This design was run with modified .lib files in place of the original ASAP7 PDK's. Gate delays, capacitances and power were changed (see the excerpt below), so these are not the results of the original ASAP7. The PDK's .lef, .gds and wire RC files are unchanged.

[config.mk]
export PLATFORM = asap7
export DESIGN_NAME = bus_endpoint
export DESIGN_NICKNAME = d
export VERILOG_FILES = /design/src/rtl/bus_ep_pkg.sv /design/src/rtl/ep_fifo.sv /design/src/rtl/bus_endpoint.sv
export SDC_FILE = /design/constraint.sdc
export NUM_CORES = 1
export LEC_CHECK = 0
export BUFFER_PORTS_ARGS = -buffer_cell BUFx2_ASAP7_75t_R
export CORE_ASPECT_RATIO = 1.1
export CORE_MARGIN = 0.75
export CORE_UTILIZATION = 50
export CORNER = TC
export DETAILED_ROUTE_END_ITERATION = 6
export PLACE_DENSITY = 0.77
export SYNTH_ARGS = -nofsm -noshare
export SYNTH_HDL_FRONTEND = slang
export SYNTH_SLANG_ARGS = --single-unit
export TC_NLDM_LIB_FILES = /design/modified/asap7sc7p5t_AO_RVT_TT_nldm_211120.lib /design/modified/asap7sc7p5t_INVBUF_RVT_TT_nldm_220122.lib /design/modified/asap7sc7p5t_OA_RVT_TT_nldm_211120.lib /design/modified/asap7sc7p5t_SIMPLE_RVT_TT_nldm_211120.lib /design/modified/asap7sc7p5t_SEQ_RVT_TT_nldm_220123.lib
[constraint.sdc]
# times in ps, capacitances in fF
create_clock -name clk -period 260 [get_ports clk]
set_input_delay 13 -clock clk [delete_from_list [all_inputs] [get_ports clk]]
set_output_delay 13 -clock clk [all_outputs]
set_load 1 [all_outputs]
[src/rtl/bus_ep_pkg.sv]
// Shared definitions for the bus endpoint: address width, broadcast ID and
// the destination-field extractor used by the RTL and by checkers.
package bus_ep_pkg;

   localparam int          ADDR_W       = 8;
   localparam logic [7:0]  BROADCAST_ID = 8'hFF;
   localparam int          PKT_MAX_W    = 64;

   // Packets are zero-extended to PKT_MAX_W; w is the real packet width.
   function automatic logic [ADDR_W-1:0] dest_of(input logic [PKT_MAX_W-1:0] pkt,
                                                 input int unsigned          w);
      return ADDR_W'(pkt >> (w - ADDR_W));
   endfunction

endpackage

[src/rtl/ep_fifo.sv]
// Show-ahead synchronous FIFO. Pointers wrap modulo depth; occupancy is kept
// in a separate counter so full (count==depth) and empty (count==0) are exact.
module ep_fifo #(
   parameter int width = 16,
   parameter int depth = 8
) (
   input  logic                     clk,
   input  logic                     reset,
   input  logic                     wr_i,
   input  logic [width-1:0]         wr_data_i,
   input  logic                     rd_i,
   output logic [width-1:0]         rd_data_o,
   output logic                     full_o,
   output logic                     empty_o,
   output logic [$clog2(depth):0]   count_o
);
   localparam int AW = $clog2(depth);
   localparam int CW = AW + 1;

   logic [width-1:0] mem_q [depth];
   logic [AW-1:0]    wr_ptr_q, wr_ptr_d;
   logic [AW-1:0]    rd_ptr_q, rd_ptr_d;
   logic [CW-1:0]    count_q, count_d;
   logic             rd_ok, wr_ok;

   assign empty_o = (count_q == '0);
   assign full_o  = (count_q == CW'(depth));
   assign count_o = count_q;

   // A read frees a slot in the same cycle, so a full FIFO still accepts a write.
   assign rd_ok = rd_i && !empty_o;
   assign wr_ok = wr_i && (!full_o || rd_ok);

   assign rd_data_o = empty_o ? '0 : mem_q[rd_ptr_q];

   always_comb begin
      wr_ptr_d = wr_ptr_q;
      rd_ptr_d = rd_ptr_q;
      count_d  = count_q + CW'(wr_ok) - CW'(rd_ok);
      if (wr_ok) wr_ptr_d = wr_ptr_q + AW'(1);
      if (rd_ok) rd_ptr_d = rd_ptr_q + AW'(1);
   end

   always_ff @(posedge clk or posedge reset) begin
      if (reset) begin
         wr_ptr_q <= '0;
         rd_ptr_q <= '0;
         count_q  <= '0;
      end else begin
         wr_ptr_q <= wr_ptr_d;
         rd_ptr_q <= rd_ptr_d;
         count_q  <= count_d;
      end
   end

   always_ff @(posedge clk) begin
      if (wr_ok) mem_q[wr_ptr_q] <= wr_data_i;
   end

endmodule

[src/rtl/bus_endpoint.sv]
// Device-side bus terminal: TX FIFO drained by the bus, RX FIFO filled by
// address-filtered bus pushes, plus registered drop / pop-error pulses.
module bus_endpoint
   import bus_ep_pkg::*;
#(
   parameter int          pckg_sz   = 16,
   parameter int          depth     = 8,
   parameter logic [7:0]  id        = 8'd0,
   parameter logic [7:0]  broadcast = BROADCAST_ID
) (
   input  logic                     clk,
   input  logic                     reset,
   output logic                     pndng,
   output logic [pckg_sz-1:0]       D_pop,
   input  logic                     pop,
   input  logic                     push,
   input  logic [pckg_sz-1:0]       D_push,
   input  logic                     tx_valid,
   input  logic [pckg_sz-1:0]       tx_data,
   output logic                     tx_ready,
   output logic                     rx_valid,
   output logic [pckg_sz-1:0]       rx_data,
   input  logic                     rx_ready,
   output logic [$clog2(depth):0]   tx_count,
   output logic [$clog2(depth):0]   rx_count,
   output logic                     rx_drop,
   output logic                     pop_err
);
   logic                 tx_full, tx_empty, rx_full, rx_empty;
   logic                 tx_wr, rx_accept, rx_rd_ok;
   logic [PKT_MAX_W-1:0] push_ext;
   logic [ADDR_W-1:0]    push_dest;
   logic                 rx_drop_q, rx_drop_d, pop_err_q, pop_err_d;

   assign push_ext  = PKT_MAX_W'(D_push);
   assign push_dest = dest_of(push_ext, pckg_sz);
   assign rx_accept = push && ((push_dest == id) || (push_dest == broadcast));
   assign rx_rd_ok  = rx_ready && !rx_empty;

   // TX writes are gated by tx_ready so a user stalled on full never double-writes.
   assign tx_wr = tx_valid && !tx_full;

   assign rx_drop_d = rx_accept && rx_full && !rx_rd_ok;
   assign pop_err_d = pop && tx_empty;

   ep_fifo #(.width(pckg_sz), .depth(depth)) u_tx_fifo (
      .clk       (clk),
      .reset     (reset),
      .wr_i      (tx_wr),
      .wr_data_i (tx_data),
      .rd_i      (pop),
      .rd_data_o (D_pop),
      .full_o    (tx_full),
      .empty_o   (tx_empty),
      .count_o   (tx_count)
   );

   ep_fifo #(.width(pckg_sz), .depth(depth)) u_rx_fifo (
      .clk       (clk),
      .reset     (reset),
      .wr_i      (rx_accept),
      .wr_data_i (D_push),
      .rd_i      (rx_ready),
      .rd_data_o (rx_data),
      .full_o    (rx_full),
      .empty_o   (rx_empty),
      .count_o   (rx_count)
   );

   assign pndng    = !tx_empty;
   assign tx_ready = !tx_full;
   assign rx_valid = !rx_empty;
   assign rx_drop  = rx_drop_q;
   assign pop_err  = pop_err_q;

   always_ff @(posedge clk or posedge reset) begin
      if (reset) begin
         rx_drop_q <= 1'b0;
         pop_err_q <= 1'b0;
      end else begin
         rx_drop_q <= rx_drop_d;
         pop_err_q <= pop_err_d;
      end
   end

endmodule
[asap7_excerpts/config.mk]
# Excerpt of asap7/config.mk
# A value set with ?= is a default, which the design's own settings replace.
export DONT_USE_CELLS          = *x1p*_ASAP7* *xp*_ASAP7*
export DONT_USE_CELLS          += SDF* ICG*
export PLACE_DENSITY ?= 0.60
export MIN_ROUTING_LAYER       ?= M2
export MIN_CLK_ROUTING_LAYER   ?= M4
export MAX_ROUTING_LAYER       ?= M7
[asap7_excerpts/tech.lef]
# Excerpt of asap7/lef/asap7_tech_1x_201209.lef
LAYER M1
  TYPE ROUTING ;
  DIRECTION VERTICAL ;
  PITCH 0.036 ;
  WIDTH 0.018 ;
END M1
LAYER M2
  TYPE ROUTING ;
  DIRECTION HORIZONTAL ;
  WIDTH 0.018 ;
  PITCH 0.045 0.036 ;
END M2
LAYER M3
  TYPE ROUTING ;
  DIRECTION VERTICAL ;
  PITCH 0.036 ;
  WIDTH 0.018 ;
END M3
LAYER M4
  TYPE ROUTING ;
  DIRECTION HORIZONTAL ;
  PITCH 0.048 ;
  WIDTH 0.024 ;
END M4
LAYER M5
  TYPE ROUTING ;
  DIRECTION VERTICAL ;
  PITCH 0.048 ;
  WIDTH 0.024 ;
END M5
LAYER M6
  TYPE ROUTING ;
  DIRECTION HORIZONTAL ;
  PITCH 0.064 ;
  WIDTH 0.032 ;
END M6
LAYER M7
  TYPE ROUTING ;
  DIRECTION VERTICAL ;
  PITCH 0.064 ;
  WIDTH 0.032 ;
  TYPE ROUTING ;
  DIRECTION VERTICAL ;
END M7
# Excerpt of asap7/lef/asap7sc7p5t_28_R_1x_220121a.lef
SITE asap7sc7p5t
  CLASS CORE ;
  SIZE 0.054 BY 0.270 ;
END asap7sc7p5t
[asap7_excerpts/setRC.tcl]
# Excerpt of asap7/setRC.tcl
# kohm/um and fF/um, for estimates until the routed wires are extracted.
set_layer_rc -layer M2 -resistance 4.62311E-02 -capacitance 1.84542E-01
set_layer_rc -layer M3 -resistance 3.63251E-02 -capacitance 1.53955E-01
set_layer_rc -layer M4 -resistance 2.03083E-02 -capacitance 1.89434E-01
set_layer_rc -layer M5 -resistance 1.93005E-02 -capacitance 1.71593E-01
set_layer_rc -layer M6 -resistance 1.18619E-02 -capacitance 1.76146E-01
set_layer_rc -layer M7 -resistance 1.25311E-02 -capacitance 1.47030E-01
set_wire_rc -signal -resistance 3.23151E-02 -capacitance 1.73323E-01
set_wire_rc -clock -resistance 5.13971E-02 -capacitance 1.44549E-01
[asap7_excerpts/modified/cells.lib]
/* Modified .lib (not the original ASAP7 values) */
/* Excerpt of the modified library that the flow read. It holds, for a selection of cell families,
   the type with the most total area after synthesis of the first run. It also covers part of the
   worst setup path after layout of the first run. Some of that path's arcs have their delay table,
   with only the index points near the path's slews and loads. Where several tables fit an arc's
   edges, the slowest sets its delay; tables that set no delay on this path are left out. Further
   tables are examples, with their first few index points only. All files have the units and
   conditions of the first. Everything else is left out. */
/* /design/modified/asap7sc7p5t_AO_RVT_TT_nldm_211120.lib (modified) */
library (asap7sc7p5t_AO_RVT_TT_nldm_211120) {
  delay_model : table_lookup;
  capacitive_load_unit (1,ff);
  leakage_power_unit : "1pW";
  time_unit : "1ps";
  voltage_unit : "1V";
  nom_voltage : 0.7;
  lu_table_template (delay_template_7x7_x1) {
    variable_1 : input_net_transition;
    variable_2 : total_output_net_capacitance;
  }
  power_lut_template (power_template_7x7_x1) {
    variable_1 : input_transition_time;
    variable_2 : total_output_net_capacitance;
  }
  cell (AO21x1_ASAP7_75t_R) {
    area : 0.08748;
    leakage_power () {
      value : 123.76;
    }
    pin (Y) {
      direction : output;
      function : "(A1 * A2) + (B)";
      timing () {
        related_pin : "B";
        timing_sense : positive_unate;
        timing_type : combinational;
        when : "(!A1 * A2)";
        cell_fall (delay_template_7x7_x1) {
          index_1 ("10, 20");
          index_2 ("0.72, 1.44");
          values ( \
            "22.4996, 25.6121", \
            "25.1097, 28.2016" \
          );
        }
      }
      internal_power () {
        related_pin : "B";
        when : "(!A1 * !A2)";
        rise_power (power_template_7x7_x1) {
          index_1 ("5, 10");
          index_2 ("0.72, 1.44");
          values ( \
            "0.0707504, 0.0735882", \
            "0.0678384, 0.0705159" \
          );
        }
      }
    }
    pin (A1) {
      direction : input;
      capacitance : 0.567145;
    }
    pin (A2) {
      direction : input;
      capacitance : 0.58142;
    }
    pin (B) {
      direction : input;
      capacitance : 0.582152;
    }
  }
}
/* /design/modified/asap7sc7p5t_INVBUF_RVT_TT_nldm_220122.lib (modified) */
library (asap7sc7p5t_INVBUF_RVT_TT_nldm_211120) {
  lu_table_template (delay_template_7x7_x1) {
    variable_1 : input_net_transition;
    variable_2 : total_output_net_capacitance;
  }
  cell (BUFx2_ASAP7_75t_R) {
    area : 0.0729;
    leakage_power () {
      value : 159.618;
    }
    pin (Y) {
      direction : output;
      function : "A";
      timing () {
        related_pin : "A";
        timing_sense : positive_unate;
        timing_type : combinational;
        cell_fall (delay_template_7x7_x1) {
          index_1 ("10, 20");
          index_2 ("1.44, 2.88");
          values ( \
            "16.7281, 19.2765", \
            "19.7825, 22.2599" \
          );
        }
      }
    }
    pin (A) {
      direction : input;
      capacitance : 0.406052;
    }
  }
  cell (INVx1_ASAP7_75t_R) {
    area : 0.04374;
    leakage_power () {
      value : 46.0429;
    }
    pin (Y) {
      direction : output;
      function : "!A";
      timing () {
        related_pin : "A";
        timing_sense : negative_unate;
        timing_type : combinational;
        cell_rise (delay_template_7x7_x1) {
          index_1 ("5, 10, 20");
          index_2 ("0.72, 1.44");
          values ( \
            "6.35458, 9.05395", \
            "8.00341, 10.6866", \
            "10.6657, 14.0471" \
          );
        }
      }
    }
    pin (A) {
      direction : input;
      capacitance : 0.452547;
    }
  }
}
/* /design/modified/asap7sc7p5t_OA_RVT_TT_nldm_211120.lib (modified) */
library (asap7sc7p5t_OA_RVT_TT_nldm_211120) {
  lu_table_template (delay_template_7x7_x1) {
    variable_1 : input_net_transition;
    variable_2 : total_output_net_capacitance;
  }
  power_lut_template (power_template_7x7_x1) {
    variable_1 : input_transition_time;
    variable_2 : total_output_net_capacitance;
  }
  cell (OA211x2_ASAP7_75t_R) {
    area : 0.11664;
    leakage_power () {
      value : 278.865;
    }
    pin (Y) {
      direction : output;
      function : "(A1 * B * C) + (A2 * B * C)";
      timing () {
        related_pin : "A2";
        timing_sense : positive_unate;
        timing_type : combinational;
        cell_fall (delay_template_7x7_x1) {
          index_1 ("5, 10, 20");
          index_2 ("1.44, 2.88");
          values ( \
            "40.394, 45.4761", \
            "42.0954, 47.1624", \
            "45.8157, 50.8771" \
          );
        }
      }
      timing () {
        related_pin : "B";
        timing_sense : positive_unate;
        timing_type : combinational;
        when : "(A1 * A2 * C)";
        cell_fall (delay_template_7x7_x1) {
          index_1 ("10, 20");
          index_2 ("1.44, 2.88");
          values ( \
            "47.1493, 52.324", \
            "51.3738, 56.5235" \
          );
        }
      }
      internal_power () {
        related_pin : "C";
        when : "(!A1 * A2 * B)";
        rise_power (power_template_7x7_x1) {
          index_1 ("5, 10");
          index_2 ("1.44, 2.88, 5.76");
          values ( \
            "0.189749, 0.195982, 0.203945", \
            "0.187762, 0.194135, 0.202645" \
          );
        }
      }
    }
    pin (A1) {
      direction : input;
      capacitance : 0.453926;
    }
    pin (A2) {
      direction : input;
      capacitance : 0.480724;
    }
    pin (B) {
      direction : input;
      capacitance : 0.366245;
    }
    pin (C) {
      direction : input;
      capacitance : 0.376142;
    }
  }
}
/* /design/modified/asap7sc7p5t_SIMPLE_RVT_TT_nldm_211120.lib (modified) */
library (asap7sc7p5t_SIMPLE_RVT_TT_nldm_211120) {
  lu_table_template (delay_template_7x7_x1) {
    variable_1 : input_net_transition;
    variable_2 : total_output_net_capacitance;
  }
  cell (AND3x1_ASAP7_75t_R) {
    area : 0.08748;
    leakage_power () {
      value : 192.452;
    }
    pin (Y) {
      direction : output;
      function : "(A * B * C)";
      timing () {
        related_pin : "A";
        timing_sense : positive_unate;
        timing_type : combinational;
        cell_rise (delay_template_7x7_x1) {
          index_1 ("5, 10, 20");
          index_2 ("0.72, 1.44");
          values ( \
            "17.7416, 20.8053", \
            "18.7912, 21.8932", \
            "21.1127, 24.1256" \
          );
        }
      }
    }
    pin (A) {
      direction : input;
      capacitance : 0.424624;
    }
    pin (B) {
      direction : input;
      capacitance : 0.398171;
    }
    pin (C) {
      direction : input;
      capacitance : 0.397649;
    }
  }
  cell (FAx1_ASAP7_75t_R) {
    area : 0.20412;
    leakage_power () {
      value : 231.286;
    }
    pin (CON) {
      direction : output;
      function : "(!A * !B) + (!A * !CI) + (!B * !CI)";
      timing () {
        related_pin : "A";
        timing_sense : negative_unate;
        timing_type : combinational;
        cell_rise (delay_template_7x7_x1) {
          index_1 ("5, 10");
          index_2 ("0.72, 1.44");
          values ( \
            "16.3206, 21.1082", \
            "17.6801, 22.5133" \
          );
        }
      }
    }
    pin (SN) {
      direction : output;
      function : "(A * B * !CI) + (A * !B * CI) + (!A * B * CI) + (!A * !B * !CI)";
    }
    pin (A) {
      direction : input;
      capacitance : 1.91831;
    }
    pin (B) {
      direction : input;
      capacitance : 2.09655;
    }
    pin (CI) {
      direction : input;
      capacitance : 1.56918;
    }
  }
  cell (NAND2x1_ASAP7_75t_R) {
    area : 0.08748;
    leakage_power () {
      value : 128.642;
    }
    pin (Y) {
      direction : output;
      function : "(!A) + (!B)";
    }
    pin (A) {
      direction : input;
      capacitance : 0.732735;
    }
    pin (B) {
      direction : input;
      capacitance : 0.732845;
    }
  }
  cell (NAND2x2_ASAP7_75t_R) {
    area : 0.1458;
    pin (Y) {
      direction : output;
      function : "(!A) + (!B)";
      timing () {
        related_pin : "B";
        timing_sense : negative_unate;
        timing_type : combinational;
        cell_fall (delay_template_7x7_x1) {
          index_1 ("10, 20");
          index_2 ("1.44, 2.88, 5.76");
          values ( \
            "10.5986, 13.4006, 18.7931", \
            "13.2694, 16.9915, 22.8879" \
          );
        }
      }
    }
    pin (A) {
      direction : input;
      capacitance : 1.42232;
    }
    pin (B) {
      direction : input;
      capacitance : 1.50924;
    }
  }
  cell (NOR2x1_ASAP7_75t_R) {
    area : 0.08748;
    leakage_power () {
      value : 158.381;
    }
    pin (Y) {
      direction : output;
      function : "(!A * !B)";
      timing () {
        related_pin : "A";
        timing_sense : negative_unate;
        timing_type : combinational;
        cell_rise (delay_template_7x7_x1) {
          index_1 ("5, 10");
          index_2 ("0.72, 1.44");
          values ( \
            "8.16661, 10.6354", \
            "9.48967, 11.9779" \
          );
        }
      }
    }
    pin (A) {
      direction : input;
      capacitance : 1.04141;
    }
    pin (B) {
      direction : input;
      capacitance : 1.05787;
    }
  }
  cell (OR3x1_ASAP7_75t_R) {
    area : 0.08748;
    leakage_power () {
      value : 189.67;
    }
    pin (Y) {
      direction : output;
      function : "(A) + (B) + (C)";
      timing () {
        related_pin : "A";
        timing_sense : positive_unate;
        timing_type : combinational;
        cell_rise (delay_template_7x7_x1) {
          index_1 ("5, 10, 20");
          index_2 ("0.72, 1.44");
          values ( \
            "10.5107, 12.9284", \
            "11.8345, 14.2476", \
            "14.1058, 16.5247" \
          );
        }
      }
    }
    pin (A) {
      direction : input;
      capacitance : 0.425886;
    }
    pin (B) {
      direction : input;
      capacitance : 0.398205;
    }
    pin (C) {
      direction : input;
      capacitance : 0.398411;
    }
  }
  cell (TIEHIx1_ASAP7_75t_R) {
    area : 0.04374;
    leakage_power () {
      value : 1.4117;
    }
    pin (H) {
      direction : output;
      function : "1";
    }
  }
  cell (XNOR2x2_ASAP7_75t_R) {
    area : 0.16038;
    leakage_power () {
      value : 212.883;
    }
    pin (Y) {
      direction : output;
      function : "(A * B) + (!A * !B)";
      timing () {
        related_pin : "A";
        timing_sense : positive_unate;
        timing_type : combinational;
        when : "B";
        cell_rise (delay_template_7x7_x1) {
          index_1 ("5, 10, 20");
          index_2 ("1.44, 2.88, 5.76");
          values ( \
            "20.78, 24.287, 30.3094", \
            "21.8756, 25.3821, 31.4058", \
            "24.009, 27.5038, 33.5051" \
          );
        }
      }
    }
    pin (A) {
      direction : input;
      capacitance : 0.894843;
    }
    pin (B) {
      direction : input;
      capacitance : 0.86512;
    }
  }
}
/* /design/modified/asap7sc7p5t_SEQ_RVT_TT_nldm_220123.lib (modified) */
library (asap7sc7p5t_SEQ_RVT_TT_nldm_220123) {
  lu_table_template (delay_template_7x7) {
    variable_1 : input_net_transition;
    variable_2 : total_output_net_capacitance;
  }
  power_lut_template (passive_power_template_7x1) {
    variable_1 : input_transition_time;
  }
  cell (DFFASRHQNx1_ASAP7_75t_R) {
    area : 0.37908;
    pin (QN) {
      direction : output;
      function : "IQN";
      timing () {
        related_pin : "CLK";
        timing_sense : non_unate;
        timing_type : rising_edge;
        cell_rise (delay_template_7x7) {
          index_1 ("5, 10, 20");
          index_2 ("1.44, 2.88, 5.76");
          values ( \
            "50.8253, 58.5014, 71.1978", \
            "52.376, 60.0574, 72.7546", \
            "55.4115, 63.0845, 75.7773" \
          );
        }
      }
    }
    pin (CLK) {
      direction : input;
      capacitance : 0.342545;
    }
    pin (D) {
      direction : input;
      capacitance : 0.415642;
    }
    pin (RESETN) {
      direction : input;
      capacitance : 0.547445;
    }
    pin (SETN) {
      direction : input;
      capacitance : 0.798793;
    }
    ff (IQN,IQNN) {
      clear : "!SETN";
      clocked_on : "CLK";
      next_state : "!D";
      preset : "!RESETN";
    }
  }
  cell (DFFHQNx1_ASAP7_75t_R) {
    area : 0.2916;
    leakage_power () {
      value : 298.658;
    }
    pin (QN) {
      direction : output;
      function : "IQN";
    }
    pin (CLK) {
      direction : input;
      capacitance : 0.351305;
      internal_power () {
        when : "(!D * !QN)";
        fall_power (passive_power_template_7x1) {
          index_1 ("5, 10, 20");
          values ( \
            "0.453331, 0.45062, 0.44596" \
          );
        }
      }
    }
    pin (D) {
      direction : input;
      capacitance : 0.413528;
    }
    ff (IQN,IQNN) {
      clocked_on : "CLK";
      next_state : "!D";
    }
  }
}
The following results are with the modified .lib, not the original.
The excerpt's cells in the synthesized netlist of the first run
{"cell_type": "DFFHQNx1", "n": 256, "area_um2": 74.650}
{"cell_type": "AO21x1", "n": 181, "area_um2": 15.834}
{"cell_type": "OA211x2", "n": 130, "area_um2": 15.163}
{"cell_type": "NAND2x1", "n": 171, "area_um2": 14.959}
{"cell_type": "BUFx2", "n": 160, "area_um2": 11.664}
{"cell_type": "NOR2x1", "n": 110, "area_um2": 9.623}
{"cell_type": "DFFASRHQNx1", "n": 22, "area_um2": 8.340}
{"cell_type": "INVx1", "n": 159, "area_um2": 6.955}
{"cell_type": "OR3x1", "n": 68, "area_um2": 5.949}
{"cell_type": "AND3x1", "n": 54, "area_um2": 4.724}
{"cell_type": "XNOR2x2", "n": 16, "area_um2": 2.566}
{"cell_type": "FAx1", "n": 2, "area_um2": 0.408}
{"cell_type": "NAND2x2", "n": 2, "area_um2": 0.292}
{"cell_type": "TIEHIx1", "n": 1, "area_um2": 0.044}
{"cell_type": "other types (15)", "n": 187, "area_um2": 20.995}
{"cell_type": "total", "n": 1519, "area_um2": 192.164}

Slew, load and delay along the final worst setup path of the first run
Loads are pin plus wire capacitance. Wire resistance can move a delay away from a plain table lookup.
{"block": "layout_launch", "kind": "register to output", "launch_clock_arrival_ps": 73.5}
{"cell_type": "DFFASRHQNx1", "arc": "CLK->QN", "edge_in_out": "rise->rise", "wire_delay_in_ps": 0.0, "input_slew_ps": 10.4, "fanout": 3, "load_cap_fF": 2.66, "arc_delay_ps": 58.8, "out_arrival_ps": 132.3}
{"cell_type": "BUFx10", "arc": "A->Y", "edge_in_out": "rise->rise", "wire_delay_in_ps": 0.3, "input_slew_ps": 34.1, "fanout": 5, "load_cap_fF": 6.48, "arc_delay_ps": 24.5, "out_arrival_ps": 157.2}
{"cell_type": "BUFx6f", "arc": "A->Y", "edge_in_out": "rise->rise", "wire_delay_in_ps": 0.4, "input_slew_ps": 10.9, "fanout": 7, "load_cap_fF": 8.99, "arc_delay_ps": 16.4, "out_arrival_ps": 174.0}
{"cell_type": "NAND2x2", "arc": "B->Y", "edge_in_out": "rise->fall", "wire_delay_in_ps": 3.0, "input_slew_ps": 18.3, "fanout": 1, "load_cap_fF": 0.46, "arc_delay_ps": 10.4, "out_arrival_ps": 187.3}
{"cell_type": "OA211x2", "arc": "B->Y", "edge_in_out": "fall->fall", "wire_delay_in_ps": 0.0, "input_slew_ps": 11.1, "fanout": 1, "load_cap_fF": 0.69, "arc_delay_ps": 44.9, "out_arrival_ps": 232.3}
{"cell_type": "AO21x1", "arc": "B->Y", "edge_in_out": "fall->fall", "wire_delay_in_ps": 0.1, "input_slew_ps": 16.4, "fanout": 1, "load_cap_fF": 0.58, "arc_delay_ps": 23.6, "out_arrival_ps": 255.9}
{"cell_type": "OA211x2", "arc": "A2->Y", "edge_in_out": "fall->fall", "wire_delay_in_ps": 0.0, "input_slew_ps": 9.3, "fanout": 1, "load_cap_fF": 0.53, "arc_delay_ps": 38.7, "out_arrival_ps": 294.6}
{"cell_type": "BUFx2", "arc": "A->Y", "edge_in_out": "fall->fall", "wire_delay_in_ps": 0.0, "input_slew_ps": 16.1, "fanout": 1, "load_cap_fF": 1.49, "arc_delay_ps": 18.6, "out_arrival_ps": 313.2}
{"block": "layout_capture", "arrival_time_ps": 313.4, "t_required_ps": 247.0, "setup_slack_ps": -66.4}

The following results are with the modified .lib, not the original.
==> results of run 1 <==
==> critical path: stages, from the launching register on <==
cell,delay [ps]
DFFASRHQNx1,59
BUFx10,25
BUFx6f,16
NAND2x2,10
OA211x2,45
AO21x1,24
OA211x2,39
BUFx2,19
==> cells by family after synthesis <==
family / after synthesis / share of synthesized area, %
and+or+nand+nor: 469 / 21.77
AOI/OAI and AO/OA: 422 / 23.06
buffers and inverters: 331 / 10.42
DFF: 278 / 43.19
xor gates and xnor gates: 16 / 1.335
adders and majority gates: 2 / 0.2124
other: 1 / 0.02276
==> cell type report <==
type	instances	area, um2	share of cell area, %
Tie cell	22	0.9623	0.4241
Tap cell	150	4.374	1.928
Sequential cell	278	82.99	36.57
Multi-Input combinational cell	909	91.33	40.25
Clock inverter	2	0.1895	0.08353
Clock buffer	64	9.185	4.048
Timing Repair Buffer	326	30.90	13.61
Inverter	159	6.998	3.084
==> synth_stat cells, drive strengths merged (9+ instances only) <==
library cell	number	area (um2)
AND2	13	1.137
NAND2	173	15.25
XNOR2	16	2.566
DFFHQN	256	74.65
AOI21	41	4.782
OR2	9	0.7873
BUF	172	13.06
AO21	182	15.94
OR3	68	5.949
OA211	130	15.16
NOR2	110	9.623
AND3	54	4.724
DFFASRHQN	22	8.340
OA21	42	4.287
AND4	36	3.674
OAI21	17	1.983
INV	159	6.955
==> report_power, final <==
part | leakage, nW | total, mW | switching, mW | internal, mW
Combinational | 183 | 2.65 | 1.22 | 1.43
Sequential | 78.7 | 1.71 | 0.217 | 1.50
Clock | 14.2 | 0.850 | 0.376 | 0.475
Total | 276 | 5.22 | 1.82 | 3.40
==> state kept, by name, indices dropped and copies added (netlist names) <==
register and cells:
pop_err 1, rx_drop 1, u_rx_fifo.count_o 4, u_rx_fifo.mem_q 128, u_rx_fifo.rd_ptr_q 3, u_rx_fifo.wr_ptr_q 3
u_tx_fifo.count_o 4, u_tx_fifo.mem_q 128, u_tx_fifo.rd_ptr_q 3, u_tx_fifo.wr_ptr_q 3
==> per-layer routing <==
layer / global-route usage [%] / part of all wire, % / vias up
M1: - / - / 5421
M2: 24.23 / 35 / 7576
M3: 24.39 / 52 / 853
M4: 2.678 / 11 / 113
M5: 2.149 / 2.5 / 0
M6: 0 / 0 / 0
M7: 0 / 0 / -
==> through the flow <==
stage	total power [mW]	hold WS [ps]
floorplan	3.640	25.30
global placement	3.937	30.97
detailed placement	3.962	31.35
CTS	5.091	0.008445
global route	5.413	0.6668
finish	5.218	5.026
==> what timing repair did <==
item	in CTS	in global routing
gates cloned	16	3
endpoints found under the hold margin	272	7
hold buffers	114	3
setup endpoints to repair	42	58
pin swaps	31	41
setup buffers	13	14
resized for setup	79	46
==> final timing paths <==
path	start	to	slack, ps
setup / recovery	u_rx_fifo.rd_ptr_q[1]	rx_data[4]	-66
hold reg to reg	u_rx_fifo.mem_q[7][9]	u_rx_fifo.mem_q[7][9]	48
setup reg to reg	u_tx_fifo.count_o[1]	u_tx_fifo.mem_q[4][11]	3
hold / removal	D_push[4]	u_rx_fifo.mem_q[0][4]	5
min in group asynchronous	reset	u_rx_fifo.rd_ptr_q[2]	10
max in group asynchronous	reset	u_rx_fifo.wr_ptr_q[2]	189
==> results.json, run 1 <==
{
  "status": "finished with violations",
  "violations": "setup timing",
  "worst-setup-path-type": "flop to output port",
  "finalSetupViolations": 32,
  "syn_avg_cell_area_um2": 0.1265,
  "pre_cts_ws_ps": -17.62,
  "cts_root_buf": "BUFx4",
  "wl_per_cell_um": 2.169,
  "irDropWorstVdd_mv": 6.311,
  "critPathLaunchType": "flop",
  "ys_seq_area_share_pct": 43.19,
  "grt_usage_pct": 11.05,
  "dr.pass1.iters": 4,
  "tightest_slew_ps": 123.9,
  "fmax_ghz": 3.064,
  "place_hpwl_um": 2560,
  "insertion_delay_ps": 76,
  "cts_tree": "built",
  "io_pins": 83,
  "drc": 0,
  "clock_sinks": 278,
  "wl_m4_um": 440,
  "antennaDiodeCount": 0,
  "finalHoldViolations": 0,
  "clk_path_buf_depth": 3,
  "initial_core_util_pct": 50.79,
  "dieArea_um2": 445.4,
  "cp_max_fo": 7,
  "core_um2": 378.4,
  "mappedNetlistArea_um2": 192.2,
  "drt-total-wl_um": 4143,
  "grt_max_degree": 66,
  "worst_slack_ps": -66.39,
  "cp_data_required_time_ps": 247,
  "io_buffers": 82,
  "tns_ps": -1705,
  "min_period_ps": 326.4,
  "die_w_um": 20.19,
  "p_leak_nw": 276.3,
  "drt-initial-drc-count": 330,
  "drt.antenna.violating_nets": 0,
  "dpl_cell_area_um2": 198.7,
  "wl_m2_um": 1447,
  "relSlewSlack_pct": 61.29,
  "nFillCells": 1799,
  "fin_area_um2": 226.9,
  "area_growth_pct": 18.09,
  "skew_ps": 6.486,
  "overflow": 0,
  "synthArstFlopShare_pct": 7.914,
  "yosys_warnings": 1,
  "fin_util_pct": 59.98,
  "die_height_um": 22.06,
  "drv_slew": 0,
  "final_cell_mix": "DFFHQNx1 (256), BUFx2 (191), AO21x1 (181)",
  "rsz0062_at_grt": "true",
  "finalNetCount": 1774,
  "r2r_cells": 8,
  "fin_cells": 1910,
  "synth.distinct_cells": 29,
  "min_path_type": "input pin to flop",
  "grt_pass1_wl_um": 6416,
  "min_delay_path_depth": 5,
  "gp_congestion": 0.5529,
  "place_inst": 1681,
  "crit_arrival_ps": 313,
  "endpoint_kind": "output port",
  "clk_pin_slew_ps": 11,
  "avgViaCountPerCell": 7.310,
  "fp-row-count": 75,
  "power_density_mw_per_mm2": 23000,
  "ctsHtreeMaxLevel": 2,
  "vias": 13960,
  "finalCritPeriodShare_pct": 125.5,
  "grt_pass1_vias": 13000,
  "wl_m3_um": 2151,
  "final_common_cell": "DFFHQNx1",
  "synthCells": 1519,
  "synth_seq_cells": 278,
  "maxCapViolations": 0,
  "ys.flop_type": "DFFHQNx1",
  "cts_inserted_buffers": 38,
  "drive_gt1_share_pct": 37.10
}
(Power assumes the default switching activity.)
==> run 2, diff against run 1 <==
- ABC_AREA: unset -> 1
The following results are with the modified .lib, not the original.
==> results.json, run 2 <==
{
  "violations": "setup timing",
  "worst_hold_slack_ps": 4.831,
  "irDropWorstVdd_mv": 9.023,
  "combPwrFrac_pct": 51.7,
  "wl_m2_um": 1668,
  "place_hpwl_um": 2568,
  "finalNetCount": 1872,
  "die_w_um": 20.81,
  "ys.flop_type": "DFFHQNx1",
  "tns_ps": -1292,
  "grt_pass1_vias": 12890,
  "clk_path_buf_depth": 3,
  "clk_pin_slew_ps": 12,
  "p_leak_nw": 289.7,
  "dieArea_um2": 473.1,
  "worst_slack_ps": -44.13,
  "synthCells": 1671,
  "clock_sinks": 278,
  "io_pins": 83,
  "grt_max_degree": 41,
  "finalSetupViolations": 32,
  "endpoint_kind": "output port",
  "worst-setup-path-type": "flop to output port",
  "die_height_um": 22.74,
  "power_density_mw_per_mm2": 23280,
  "worstPathCellList": "BUFx6f, BUFx12f, BUFx12f, NAND2x1, OA211x2, OR3x1, AND3x1, BUFx2",
  "synth.top_cell.area_share_pct": 36.41,
  "final_common_cell": "NOR2x1",
  "p_clk_share_pct": 15.1,
  "dr.pass1.iters": 4,
  "critical-path-slowest-cell": "DFFASRHQNx1",
  "synthArstFlopShare_pct": 7.914,
  "largest_registers": "u_rx_fifo.mem_q (128), u_tx_fifo.mem_q (128)",
  "synth.top_cells.by_area": "DFFHQNx1 (36%), NOR2x1 (14%), AO21x1 (10%)",
  "final_cell_mix": "NOR2x1 (326), DFFHQNx1 (256), AO21x1 (240)",
  "min_path_type": "input pin to flop",
  "drive_gt1_share_pct": 33.62,
  "cts_tree": "built",
  "cts_root_buf": "BUFx4",
  "cp_common_cell": "BUFx12f",
  "skew_ps": 6.141,
  "finalHoldViolations": 0,
  "drt.antenna.violating_nets": 0,
  "mappedNetlistArea_um2": 205.0,
  "io_buffers": 82,
  "tightest_slew_ps": 143.6,
  "p_int_mw": 3.454,
  "antennaDiodeCount": 0,
  "fin_cells": 2012,
  "rsz0062_at_grt": "true",
  "wl_m3_um": 1913,
  "synthTopCellsByCount": "NOR2x1 (326), DFFHQNx1 (256), AO21x1 (240), INVx1 (139), BUFx2 (131)",
  "ys_seq_area_share_pct": 40.48,
  "syn_avg_cell_area_um2": 0.1227,
  "pre_cts_ws_ps": 9.773,
  "critPathLaunchType": "flop",
  "grt_pass1_wl_um": 6430,
  "fp-row-count": 78,
  "cp_max_fo": 9,
  "ctsHtreeMaxLevel": 2,
  "path_buf_inv": 4,
  "synth.most_common_cell": "NOR2x1",
  "status": "finished with violations",
  "synth_top_area_cell": "DFFHQNx1",
  "crit_arrival_ps": 291,
  "place_inst": 1807,
  "drt-total-wl_um": 4043,
  "cts_inserted_buffers": 37,
  "initial_core_util_pct": 50.50,
  "overflow": 0,
  "fin_util_pct": 56.93,
  "cp_data_required_time_ps": 247,
  "p_seq_share_pct": 33.2,
  "relSlewSlack_pct": 55.11,
  "min_period_ps": 304.1,
  "gp_congestion": 0.5558,
  "drc": 0,
  "drt-initial-drc-count": 203,
  "grt_usage_pct": 10.34,
  "drv_slew": 0,
  "yosys_warnings": 1,
  "synth.distinct_cells": 32,
  "cpPeakStageDelay_ps": 50,
  "wl_m4_um": 376,
  "wl_per_cell_um": 2.009,
  "vias": 13960,
  "avgViaCountPerCell": 6.936,
  "cpLargestDelayFamily": "buffers and inverters",
  "fmax_ghz": 3.288,
  "synth_seq_cells": 278,
  "switchingPower_mw": 1.926,
  "insertion_delay_ps": 75,
  "finalCritPeriodShare_pct": 117.0,
  "swShare_pct": 35.80,
  "area_growth_pct": 12.74,
  "maxCapViolations": 0,
  "core_um2": 406.0,
  "top_layer": "M5"
}
-- run 2: cell count changes after synthesis, sizes merged, moves of 34 or more --
cell	change
AND2	+40
AO21	+58
NAND2	-104
NOR2	+232
OA21	+55
OA211	-114
OR3	-34
-- run 2: stage by stage --
step / total power [mW] / area (um2)
2_1_floorplan: 3.930 / 206.0
3_3_place_gp: 4.249 / 207.5
3_5_place_dp: 4.275 / 207.5
4_1_cts: 5.345 / 230.0
5_1_grt: 5.605 / 231.1
6_report: 5.380 / 231.1
-- run 2: logic make-up after synthesis --
kind of cell	count (synthesis)	synth area share [%]
AND/OR/NAND/NOR	629	27.58
XOR/XNOR	21	1.643
buffers and inverters	332	10.97
adder cells (fa/ha/maj)	2	0.1991
flip-flops	278	40.48
other	1	0.02134
AO/OA/AOI/OAI	408	19.11
-- run 2: power by group through the flow --
| stage | combinational, mW | sequential [mW] | clock [mW] |
|---|---|---|---|
| 2_1_floorplan | 2.15 | 1.78 | 0 |
| 3_3_place_gp | 2.44 | 1.80 | 0 |
| 3_5_place_dp | 2.46 | 1.81 | 0 |
| 4_1_cts | 2.74 | 1.78 | 0.821 |
| 5_1_grt | 2.93 | 1.81 | 0.870 |
| 6_report | 2.78 | 1.79 | 0.815 |
-- run 2: final cells by class --
type	count	area, um2
Clock buffer	59	8.500
Clock inverter	4	0.3353
Fill cell	2087	174.9
Inverter	142	6.444
Multi-Input combinational cell	1060	100.4
Sequential cell	278	82.99
Tap cell	156	4.549
Tie cell	22	0.9623
Timing Repair Buffer	291	26.91
-- run 2: metal layers --
layer | up-vias | GRT usage, %
M6 | 0 | 0
M1 | 5553 | -
M5 | 0 | 1.867
M2 | 7568 | 26.09
M4 | 93 | 2.066
M7 | - | 0
M3 | 742 | 20.43
-- run 2: final timing paths --
kind | start | endpoint | slack [ps] | cells after the start
max in group asynchronous | reset | u_rx_fifo.count_o[3] | 179 | 6
max | u_tx_fifo.rd_ptr_q[0] | D_pop[4] | -44 | 8
min reg2reg | u_rx_fifo.mem_q[5][7] | u_rx_fifo.mem_q[5][7] | 56 | 3
min | tx_valid | u_tx_fifo.wr_ptr_q[0] | 5 | 5
min in group asynchronous | reset | u_tx_fifo.count_o[2] | 14 | 5
max reg2reg | u_rx_fifo.count_o[2] | u_rx_fifo.mem_q[5][12] | 7 | 7
-- run 2: what timing repair did --
item                                    CTS  global route
endpoints found under the hold margin   259             0
pin swaps                                24            24
hold buffers                            114             0
resized for setup                        81            17
gates cloned                              8             2
endpoints found under the setup margin   33            33
setup buffers                            13             5
-- run 2: tightest hold or removal path: stages --
cell and delay [ps]:
BUFx2 11, BUFx2 13, BUFx2 14, AND2x4 16
XOR2x2 24
==> run 3, diff against run 2 <==
- CELL_PAD_IN_SITES_DETAIL_PLACEMENT: unset -> 1
- CELL_PAD_IN_SITES_GLOBAL_PLACEMENT: unset -> 2
- CORE_UTILIZATION: 50 -> 37
- PLACE_DENSITY: 0.77 -> 0.84
The following results are with the modified .lib, not the original.
==> results.json, run 3 (synthesis gave the netlist of run 2 again) <==
{
  "finalCritPeriodShare_pct": 116.4,
  "grt_usage_pct": 8.584,
  "avgViaCountPerCell": 6.892,
  "insertion_delay_ps": 67,
  "cts_root_buf": "BUFx8",
  "min_period_ps": 302.6,
  "rsz0062_at_grt": "true",
  "overflow": 0,
  "rr_endpoint": "u_rx_fifo.count_o[2]",
  "critPathLaunchType": "flop",
  "maxCapViolations": 0,
  "drt-initial-drc-count": 264,
  "drt-total-wl_um": 4530,
  "finalHoldViolations": 0,
  "dieArea_um2": 627.0,
  "final_common_cell": "NOR2x1",
  "antennaDiodeCount": 0,
  "die_w_um": 23.94,
  "fin_area_um2": 229.8,
  "drive_gt1_share_pct": 32.06,
  "r2r_cells": 7,
  "cp_max_fo": 7,
  "final_cell_mix": "NOR2x1 (326), DFFHQNx1 (256), AO21x1 (240)",
  "worst_slack_ps": -42.57,
  "place_inst": 1832,
  "finalNetCount": 1833,
  "cts_tree": "built",
  "irDropWorstVdd_mv": 7.556,
  "fin_cells": 1988,
  "cp_data_required_time_ps": 247,
  "power_density_mw_per_mm2": 23610,
  "cts_inserted_buffers": 19,
  "drv_slew": 0,
  "min_delay_path_depth": 4,
  "clk_path_buf_depth": 3,
  "gp_congestion": 0.5427,
  "finalSetupViolations": 32,
  "tightest_slew_ps": 160.6,
  "fmax_ghz": 3.305,
  "fin_util_pct": 41.73,
  "dr.pass1.iters": 3,
  "io_buffers": 82,
  "fp-row-count": 91,
  "place_hpwl_um": 2954,
  "skew_ps": 5.262,
  "timing.rr.start": "u_rx_fifo.count_o[2]",
  "dpl_cell_area_um2": 208.0,
  "clk_pin_slew_ps": 11,
  "core_um2": 550.6,
  "endpoint_kind": "output port",
  "worst-setup-path-type": "flop to output port",
  "finalPower_mw": 5.424,
  "io_pins": 83,
  "p_leak_nw": 288.0,
  "relSlewSlack_pct": 49.81,
  "min_path_type": "input pin to flop",
  "drt.antenna.violating_nets": 0,
  "ctsHtreeMaxLevel": 1,
  "largest_registers": "u_rx_fifo.mem_q (128), u_tx_fifo.mem_q (128)",
  "vias": 13700,
  "die_height_um": 26.19,
  "initial_core_util_pct": 37.23,
  "grt_pass1_wl_um": 6989,
  "crit_arrival_ps": 290,
  "hp-start": "tx_data[15]",
  "min_to": "u_tx_fifo.mem_q[3][15]",
  "clock_sinks": 278,
  "violations": "setup timing",
  "drc": 0,
  "wl_per_cell_um": 2.279,
  "grt_max_degree": 34,
  "grt_pass1_vias": 13190,
  "r2r_setup_slack_ps": 11,
  "area_growth_pct": 12.07,
  "pre_cts_ws_ps": 11.64,
  "status": "finished with violations"
}
-- run 3: cell types whose count changed in the layout (fill, tap and decap cells not counted), sizes merged --
cell     delta
BUF        -51
CKINVDC     +2
INV         -1
-- run 3: report_power, final --
part | leakage, nW | total, mW | internal, mW | switching (mW)
combinational | 195 | 2.83 | 1.49 | 1.34
sequential | 79.3 | 1.78 | 1.53 | 0.253
clock | 13.5 | 0.810 | 0.427 | 0.383
total | 288 | 5.42 | 3.44 | 1.98
-- run 3: critical path, stage by stage, from the launching register on --
cell and delay [ps]:
DFFASRHQNx1 53, BUFx6f 22, BUFx12f 16, NAND2x2 11
OA21x2 24, OA21x2 32, NAND2x1 21, AND3x1 24
BUFx3 15
-- run 3: repair_timing --
item,CTS,global route
gates cloned,6,5
endpoints found under the setup margin,33,37
hold endpoints to repair,243,0
hold buffers,81,0
resized for setup,67,33
setup buffers,18,13
pin swaps,21,30
-- run 3: worst max path at each step --
stage                           from                     end  slack [ps]  depth (start not counted)
2_1_floorplan   u_tx_fifo.count_o[1]    u_tx_fifo.count_o[2]           3                         10
3_3_place_gp    u_tx_fifo.count_o[1]    u_tx_fifo.count_o[2]          16                          8
6_report       u_rx_fifo.rd_ptr_q[0]              rx_data[0]         -43                          8
5_1_grt        u_rx_fifo.rd_ptr_q[0]              rx_data[3]         -50                          8
4_1_cts        u_rx_fifo.rd_ptr_q[0]              rx_data[0]         -41                          8
3_5_place_dp    u_rx_fifo.count_o[2]  u_rx_fifo.mem_q[5][14]          12                          7
-- run 3: metrics by stage --
| step | TNS, ps | hold slack (ps) |
|---|---|---|
| after global placement | 0 | 31.80 |
| after CTS | -1158 | 0.1491 |
| after detailed placement | 0 | 32.12 |
| after global routing | -1418 | 0.3284 |
| after floorplan | 0 | 17.23 |
| final | -1076 | 3.117 |
-- run 3: area by class of cell --
class,count,area [um2]
inverter,142,6.444
tap,182,5.307
clock inverter,5,0.8894
sequential,278,82.99
tie,22,0.9623
fill,3368,320.9
multi-input combinational,1060,100.8
timing repair buffer,270,25.17
clock buffer,29,7.217
-- run 3: per-layer routing --
layer / routed length, um / vias to the layer above / global-route usage [%]
M7: 0 / - / 0
M4: 283 / 60 / 1.504
M1: - / 5465 / -
M6: 0 / 0 / 0
M2: 2008 / 7692 / 21.21
M3: 2176 / 484 / 17.64
M5: 62 / 0 / 1.089
